### src/rtl/simon_ti_serial_ctrl.sv
// Sequencer for a 2-share bit-serial Simon128/128 core.
// It latches key and plaintext shares, streams them LSB first using the
// data_rdy phase code, waits for Done and then deserialises both ciphertext
// shares. The result is presented with a valid/ready handshake.
// The A and B share paths stay in separate registers and are never combined.
module simon_ti_serial_ctrl #(
  parameter int unsigned BLK_W   = 128,
  parameter int unsigned CNT_W   = 8,
  parameter int unsigned MAX_RUN = 4096
) (
  input  logic             clk,
  input  logic             rst_n,
  input  logic             start_i,
  input  logic [BLK_W-1:0] key_a_i,
  input  logic [BLK_W-1:0] key_b_i,
  input  logic [BLK_W-1:0] pt_a_i,
  input  logic [BLK_W-1:0] pt_b_i,
  output logic             busy_o,
  output logic             core_data_ina_o,
  output logic             core_data_inb_o,
  output logic [1:0]       core_data_rdy_o,
  input  logic             core_cipher_outa_i,
  input  logic             core_cipher_outb_i,
  input  logic             core_done_i,
  output logic [BLK_W-1:0] ct_a_o,
  output logic [BLK_W-1:0] ct_b_o,
  output logic             ct_valid_o,
  input  logic             ct_ready_i,
  output logic             timeout_err_o
);

  // The run counter must be able to hold MAX_RUN-1; CNT_W must cover BLK_W-1.
  localparam int unsigned RUN_W = $clog2(MAX_RUN + 1);
  localparam logic [CNT_W-1:0] LAST_BIT = CNT_W'(BLK_W - 1);
  localparam logic [RUN_W-1:0] RUN_LAST = RUN_W'(MAX_RUN - 1);

  // Phase codes presented to the core.
  localparam logic [1:0] RDY_IDLE = 2'b00;
  localparam logic [1:0] RDY_KEY  = 2'b10;
  localparam logic [1:0] RDY_PT   = 2'b01;
  localparam logic [1:0] RDY_RUN  = 2'b11;

  typedef enum logic [2:0] {
    S_IDLE,
    S_LOAD_KEY,
    S_LOAD_PT,
    S_RUN,
    S_COLLECT,
    S_HOLD
  } state_t;

  state_t           state_q, state_d;
  logic [CNT_W-1:0] cnt_q, cnt_d;
  logic [RUN_W-1:0] run_cnt_q, run_cnt_d;

  // Latched shares; each is consumed by shifting right one bit per load cycle.
  logic [BLK_W-1:0] key_a_q, key_a_d;
  logic [BLK_W-1:0] key_b_q, key_b_d;
  logic [BLK_W-1:0] pt_a_q, pt_a_d;
  logic [BLK_W-1:0] pt_b_q, pt_b_d;

  // Ciphertext deserialisers, filled from the MSB end.
  logic [BLK_W-1:0] ct_a_q, ct_a_d;
  logic [BLK_W-1:0] ct_b_q, ct_b_d;

  logic       busy_q, busy_d;
  logic       ina_q, ina_d;
  logic       inb_q, inb_d;
  logic [1:0] rdy_q, rdy_d;
  logic       valid_q, valid_d;
  logic       tmo_q, tmo_d;

  // State and datapath registers; reset clears everything, including shares.
  always_ff @(posedge clk or negedge rst_n) begin
    if (!rst_n) begin
      state_q   <= S_IDLE;
      cnt_q     <= '0;
      run_cnt_q <= '0;
      key_a_q   <= '0;
      key_b_q   <= '0;
      pt_a_q    <= '0;
      pt_b_q    <= '0;
      ct_a_q    <= '0;
      ct_b_q    <= '0;
      busy_q    <= 1'b0;
      ina_q     <= 1'b0;
      inb_q     <= 1'b0;
      rdy_q     <= RDY_IDLE;
      valid_q   <= 1'b0;
      tmo_q     <= 1'b0;
    end else begin
      state_q   <= state_d;
      cnt_q     <= cnt_d;
      run_cnt_q <= run_cnt_d;
      key_a_q   <= key_a_d;
      key_b_q   <= key_b_d;
      pt_a_q    <= pt_a_d;
      pt_b_q    <= pt_b_d;
      ct_a_q    <= ct_a_d;
      ct_b_q    <= ct_b_d;
      busy_q    <= busy_d;
      ina_q     <= ina_d;
      inb_q     <= inb_d;
      rdy_q     <= rdy_d;
      valid_q   <= valid_d;
      tmo_q     <= tmo_d;
    end
  end

  // Next-state logic; registered outputs are computed for the cycle being entered.
  always_comb begin
    state_d   = state_q;
    cnt_d     = cnt_q;
    run_cnt_d = run_cnt_q;
    key_a_d   = key_a_q;
    key_b_d   = key_b_q;
    pt_a_d    = pt_a_q;
    pt_b_d    = pt_b_q;
    ct_a_d    = ct_a_q;
    ct_b_d    = ct_b_q;
    busy_d    = busy_q;
    ina_d     = 1'b0;
    inb_d     = 1'b0;
    rdy_d     = rdy_q;
    valid_d   = valid_q;
    tmo_d     = tmo_q;

    case (state_q)
      S_IDLE: begin
        if (start_i) begin
          key_a_d = key_a_i;
          key_b_d = key_b_i;
          pt_a_d  = pt_a_i;
          pt_b_d  = pt_b_i;
          cnt_d   = '0;
          tmo_d   = 1'b0;
          busy_d  = 1'b1;
          rdy_d   = RDY_KEY;
          ina_d   = key_a_i[0];
          inb_d   = key_b_i[0];
          state_d = S_LOAD_KEY;
        end
      end

      S_LOAD_KEY: begin
        key_a_d = key_a_q >> 1;
        key_b_d = key_b_q >> 1;
        if (cnt_q == LAST_BIT) begin
          cnt_d   = '0;
          rdy_d   = RDY_PT;
          ina_d   = pt_a_q[0];
          inb_d   = pt_b_q[0];
          state_d = S_LOAD_PT;
        end else begin
          cnt_d = cnt_q + CNT_W'(1);
          ina_d = key_a_q[1];
          inb_d = key_b_q[1];
        end
      end

      S_LOAD_PT: begin
        pt_a_d = pt_a_q >> 1;
        pt_b_d = pt_b_q >> 1;
        if (cnt_q == LAST_BIT) begin
          cnt_d     = '0;
          run_cnt_d = '0;
          rdy_d     = RDY_RUN;
          state_d   = S_RUN;
        end else begin
          cnt_d = cnt_q + CNT_W'(1);
          ina_d = pt_a_q[1];
          inb_d = pt_b_q[1];
        end
      end

      // Done takes priority over the timeout on the final allowed cycle.
      S_RUN: begin
        if (core_done_i) begin
          ct_a_d  = {core_cipher_outa_i, ct_a_q[BLK_W-1:1]};
          ct_b_d  = {core_cipher_outb_i, ct_b_q[BLK_W-1:1]};
          cnt_d   = CNT_W'(1);
          state_d = S_COLLECT;
        end else if (run_cnt_q == RUN_LAST) begin
          tmo_d   = 1'b1;
          busy_d  = 1'b0;
          rdy_d   = RDY_IDLE;
          state_d = S_IDLE;
        end else begin
          run_cnt_d = run_cnt_q + RUN_W'(1);
        end
      end

      // Done is not re-checked here; the core streams one bit per cycle.
      S_COLLECT: begin
        ct_a_d = {core_cipher_outa_i, ct_a_q[BLK_W-1:1]};
        ct_b_d = {core_cipher_outb_i, ct_b_q[BLK_W-1:1]};
        if (cnt_q == LAST_BIT) begin
          cnt_d   = '0;
          valid_d = 1'b1;
          rdy_d   = RDY_IDLE;
          state_d = S_HOLD;
        end else begin
          cnt_d = cnt_q + CNT_W'(1);
        end
      end

      S_HOLD: begin
        if (valid_q && ct_ready_i) begin
          valid_d = 1'b0;
          busy_d  = 1'b0;
          state_d = S_IDLE;
        end
      end

      default: begin
        state_d = S_IDLE;
        rdy_d   = RDY_IDLE;
        busy_d  = 1'b0;
        valid_d = 1'b0;
      end
    endcase
  end

  // Outputs come straight from registers.
  assign busy_o          = busy_q;
  assign core_data_ina_o = ina_q;
  assign core_data_inb_o = inb_q;
  assign core_data_rdy_o = rdy_q;
  assign ct_a_o          = ct_a_q;
  assign ct_b_o          = ct_b_q;
  assign ct_valid_o      = valid_q;
  assign timeout_err_o   = tmo_q;

endmodule

### config.mk
export PLATFORM = ihp-sg13g2
export DESIGN_NAME = simon_ti_serial_ctrl
export DESIGN_NICKNAME = d
export VERILOG_FILES = /design/src/rtl/simon_ti_serial_ctrl.sv
export SDC_FILE = /design/constraint.sdc
export NUM_CORES = 2
export LEC_CHECK = 0
export ABC_AREA = 1
export BUFFER_PORTS_ARGS = -buffer_cell sg13g2_buf_4
export CORE_MARGIN = 18
export CORE_UTILIZATION = 40
export DETAILED_ROUTE_END_ITERATION = 10
export MAX_ROUTING_LAYER = Metal4
export RECOVER_POWER = 25
export SLEW_MARGIN = 10
export SYNTH_ARGS = -nofsm -noshare
export SYNTH_HDL_FRONTEND = slang
export SYNTH_SLANG_ARGS = --single-unit
### constraint.sdc
create_clock -name clk -period 2.15 [get_ports clk]
set_input_delay 0.1075 -clock clk [delete_from_list [all_inputs] [get_ports clk]]
set_output_delay 0.1075 -clock clk [all_outputs]
set_load 0.005 [all_outputs]
## After elaboration in Yosys (flattened, before gate mapping)

Cells that the tools add are included.

- Flip-flop bits (word level): 799
- Input port bits: 519
- Output and inout bits: 263
- Logic and storage cells: 111

- Add/sub/neg operators: 2
- Equality and inequality tests: 17
- Mux-type cells: 54
- Bitwise operators: 3
- Reduce and logical (&&, ||, !) cells: 20

Operator list:

| operator | count |
|---|---|
| one-hot mux 128 bit (2 select lines) | 6 |
| 2-to-1 mux 128 bit | 6 |
| 2-to-1 mux 13 bit | 3 |
| one-hot mux 13 bit (2 select lines) | 1 |
| 2-to-1 mux 8 bit | 3 |
| one-hot mux 8 bit (3 select lines) | 1 |
| 2-to-1 mux 3 bit | 7 |
| != test 2 bit (second input constant) | 9 |
| one-hot mux 3 bit (6 select lines) | 1 |
| 2-to-1 mux 1 bit | 14 |
| adder 13 x 1 -> 13 bit (second input constant) | 1 |
| == test 13 x 12 -> 1 bit (second input constant) | 1 |
| 2-to-1 mux 2 bit | 6 |
| one-hot mux 2 bit (6 select lines) | 1 |
| nonzero test 2 bit | 5 |
| one-hot mux 1 bit (3 select lines) | 3 |
| adder 8 x 1 -> 8 bit (second input constant) | 1 |
| == test 8 x 7 -> 1 bit (second input constant) | 1 |
| AND reduction 4 bit | 2 |
| AND reduction 7 bit | 1 |
| == test 3 x 2 -> 1 bit (second input constant) | 2 |
| == test 3 bit (second input constant) | 2 |
| AND reduction 2 bit | 3 |
| AND reduction 3 bit | 2 |
| other kinds (12) | 14 |

## Longest topological paths before layout

- Word-level depth: 4
- Mapped depth: 14
- Gate-level depth less buffers: 12

## Worst setup path after synthesis

No wires, ideal clock.

- Path type: register to register
- From: reg run_cnt_q[0]
- To: reg run_cnt_q[11]
- Library setup time: 119 ps
- Data arrival time: 1,301 ps
- Required time: 2,031 ps
- Setup slack: 730 ps
- Cell stages (with the launch flop): 14
- Buffers on the path: 3
- Period minus slack after synthesis: 1,420 ps
- Cell sequence: dfrbpq_1 > buf_8 > nand3_1 > nor3_2 > nand4_1 > buf_4 > nor3_2 > nand4_1 > nand2_2 > nand2_2 > nand2_2 > buf_8 > nand2_2 > nand2_2

- Cells in the longest elaborated chain, start to end: 4
- Elaborated cells between the ends (all ways): 7
- Classes of those cells: 1 x add/sub; 2 x eq/ne; 3 x mux; 1 x reduce/logical

RTL lines:

| what | RTL line | RTL |
|---|---|---|
| start: declaration | 54 | `logic [RUN_W-1:0] run_cnt_q, run_cnt_d;` |
| start signal: assignment | 94 | `run_cnt_q <= run_cnt_d;` |
| adder 13 x 1 -> 13 bit | 189 | `run_cnt_d = run_cnt_q + RUN_W'(1);` |
| 2-to-1 mux 13 bit | 183 | `end else if (run_cnt_q == RUN_LAST) begin` |
| 2-to-1 mux 13 bit | 178 | `if (core_done_i) begin` |
| one-hot mux 13 bit (2 select lines) | 128 | `case (state_q)` |

Several ways; a longest one is shown, not always the timed one. The select of a mux whose other input is x is not followed.
A chain may end at the register's enable or synchronous reset.

## Worst setup path after layout

- From: reg state_q[0]
- To: reg pt_b_q[21]

- Cells in the longest elaborated chain, start to end: 3
- Elaborated cells between the ends (all ways): 6
- Classes of those cells: 2 x eq/ne; 1 x mux; 3 x reduce/logical

RTL lines:

| what | RTL line | RTL |
|---|---|---|
| start: declaration | 52 | `state_t state_q, state_d;` |
| start signal: assignment | 92 | `state_q <= state_d;` |
| == test 3 x 2 -> 1 bit / logical NOT 3 bit (equally long branches) | 128 |  |
| nonzero test 2 bit (no source line) / != test 2 bit (equally long branches) | n/a |  |
| AND reduction 2 bit (no source line) | n/a |  |
| end signal: assignment | 98 | `pt_b_q <= pt_b_d;` |
| end: declaration | 60 | `logic [BLK_W-1:0] pt_b_q, pt_b_d;` |

Several ways; a longest one is shown, not always the timed one.

==> impl_metrics.json <==
{
  "yosysTopAreaCellShare_pct": 58.8,
  "drt_iter0_markers": 1935,
  "setup.worst_path.end_class": "flop",
  "fin_skew_ns": 0.0350,
  "worst-path-stages": 13,
  "antenna_found_initial": 1,
  "slowest_stage": "dfrbpq_1",
  "synth_top_area_cell": "dfrbpq_1",
  "ant_nets": 0,
  "io_pins": 782,
  "clock_latency_ns": 0.37,
  "cts_sinks": 797,
  "grt_overflow": 0,
  "clock-root-buffer": "buf_16",
  "nets": 6058,
  "groute.usage.overall_pct": 15.0,
  "vias": 32600,
  "crit_buf_inv": 7,
  "postCtsSetupRepairBufs": 0,
  "start_util_pct": 40.3,
  "ys_seq_area_share_pct": 58.8,
  "crit_path_max_incr_delay_ns": 0.21,
  "cp_top_family": "buffers and inverters",
  "grt_max_degree": 17,
  "worstSetupStartpointType": "flop",
  "rr_startpoint": "state_q[0]",
  "hold_end": "key_a_q[59]",
  "clk_path_buf_depth": 3,
  "worstSetupPathType": "reg2reg",
  "post-route-drc-count": 0,
  "drive_gt1_share_pct": 17.8,
  "syn2layout_area_growth_pct": 41.4,
  "dp_hpwl_um": 126000,
  "min_from": "key_a_i[59]",
  "peakVddDrop_mv": 14.9,
  "final_common_cell": "o21ai_1",
  "final_util_pct": 57.0,
  "coreArea_sq_um": 165000,
  "synthCells": 3814,
  "min_path_type": "in2reg",
  "die_y_um": 443,
  "cp_max_fo": 8,
  "die-width_um": 443,
  "power_uw": 59100,
  "grt_pass1_wl_um": 252000,
  "cp.arrival_ns": 2.05,
  "crit_chain": "nor2_1 > inv_1 > nor2_1 > inv_1 > nor2_1 > inv_1 > nand2_1 > buf_8 > buf_4 > buf_1 > buf_1 > nand2_1 > o21ai_1",
  "synthDistinctLibCells": 21,
  "holdWs_ns": 0.0678,
  "vias_per_cell": 5.87,
  "placementRows": 107,
  "setup_viol": 0,
  "portBuffers": 781,
  "synth_area_per_cell_sq_um": 17.4,
  "leakagePower_uw": 5.32,
  "tightest_slew_ns": 0.426,
  "dr.pass1.iters": 5,
  "slew_headroom_pct": 83.0,
  "design_area_sq_um": 93800,
  "yosys_warnings": 1,
  "cts_tree": "built",
  "finalHoldViolCount": 0,
  "gp_congestion": 0.715,
  "synth_area_sq_um": 66400,
  "finalSetupTns_ns": 0,
  "status": "finished, violations left",
  "routed_wl_um": 171000,
  "hold_depth": 5,
  "synth_xor_area_share_pct": 0,
  "n_tap_cell": 0,
  "drv_fanout": 1,
  "layout_common_cells": "1024 x o21ai_1, 798 x nand2_1, 797 x dfrbpq_1",
  "layout_min_cycle_time_ns": 1.84,
  "path_clk_slew_ns": 0.03,
  "max_cap_violations": 0,
  "grt_pass1_vias": 33300,
  "numCtsBuffers": 117,
  "final.period_utilization_pct": 85.5,
  "synth_compound_area_share_pct": 14.3,
  "max_freq_mhz": 544,
  "dpl-instance-area_sq_um": 79800,
  "synth-seq-cells": 797,
  "critPathRequiredTime_ns": 2.37,
  "rr_worst_depth": 13,
  "violations": "max-fanout violations",
  "worstReg2RegEnd": "pt_b_q[21]",
  "syn_nets": 4333,
  "htree_levels": 4,
  "p_per_area_nw_per_um2": 629,
  "reg2reg_slack_ns": 0.31,
  "synthMuxAreaShare_pct": 6.92,
  "drv_slew": 0,
  "wl_per_cell_um": 30.7,
  "synth_comb_area_leader": "compound AO/OA/AOI/OAI gates",
  "synthTopCellsByArea": "dfrbpq_1 59%, o21ai_1 14%, nand2_1 8.7%, mux2_1 6.9%, nand2b_1 3.4%",
  "synth_simple_gate_area_share_pct": 13.6,
  "rsz0062_at_grt": "false",
  "die_area_sq_um": 197000
}
-- per-layer routing --
layer,vias up,GRT usage (%),routed length [um],part of all wire (%)
Metal2,15100,26.5,87800,51
Metal1,16600,-,-,-
Metal3,874,17.2,74900,44
Metal4,0,0.887,7900,4.6
Metal5,-,-,0,0
-- cell usage after synthesis, drive strengths merged --
cell type	number
a21oi	19
a22oi	3
buf	273
dfrbpq	797
inv	288
mux2	253
nand2	817
nand2b	252
nand3	22
nand4	3
nor2	40
nor2b	7
nor3	15
nor4	1
o21ai	1024
-- power by group --
group	internal, uW	switching [uW]
clock	8730	4490
combinational	7300	9370
sequential	27700	1450
-- flip-flops by register name, summed over array words and instances (netlist names) --
register and cells:
key_a_q 127, ct_b_o 128, state_q 3, ct_valid_o 1, pt_a_q 128, run_cnt_q 13, cnt_q 8, core_data_ina_o 1
core_data_rdy_o 2, timeout_err_o 1, ct_a_o 128, key_b_q 127, busy_o 1, core_data_inb_o 1, pt_b_q 128
-- tightest hold or removal path, cell delays in order --
cell     delay (ns)
buf_4          0.06
nand2_1        0.07
o21ai_1        0.06
nand2_1        0.04
o21ai_1        0.04
-- cells by family (layout without fill, tap and decap cells) --
logic type / after synthesis / after routing
DFF: 797 / 797
buffers and inverters: 561 / 2297
AOI/OAI and AO/OA: 1046 / 1046
other: 0 / 1
and+or+nand+nor: 1157 / 1157
muxes: 253 / 253
-- per-stage QoR --
| stage | setup slack (ns) | instances |
|---|---|---|
| final | 0.312 | 5551 |
| after global routing | 0.0432 | 5551 |
| after CTS | 0.207 | 5532 |
| after detailed placement | 0.215 | 4917 |
| after global placement | 0.232 | 4917 |
| after floorplan | 0.730 | 3814 |
-- final cells by class --
| class | instances | area (sq um) |
|---|---|---|
| Fill cell | 8249 | 70800 |
| Sequential cell | 797 | 39000 |
| Timing Repair Buffer | 1879 | 24200 |
| Multi-Input combinational cell | 2456 | 23100 |
| Clock buffer | 130 | 5880 |
| Inverter | 288 | 1570 |
| Antenna cell | 1 | 5.44 |
-- worst max-delay path by stage --
stage	from	end
2_1_floorplan	run_cnt_q[0]	run_cnt_q[11]
3_3_place_gp	state_q[0]	key_a_q[10]
3_5_place_dp	state_q[0]	key_a_q[10]
4_1_cts	state_q[0]	key_b_q[4]
5_1_grt	state_q[0]	pt_a_q[33]
6_report	state_q[0]	pt_b_q[21]
-- what timing repair did --
| action | in CTS | in global routing |
|---|---|---|
| endpoints found under the hold margin | 486 | 18 |
| gates resized for setup | 0 | 1 |
| hold buffers | 485 | 18 |
| endpoints found under the setup margin | 0 | 1 |
No activity file was read; power rests on OpenSTA's default activity.
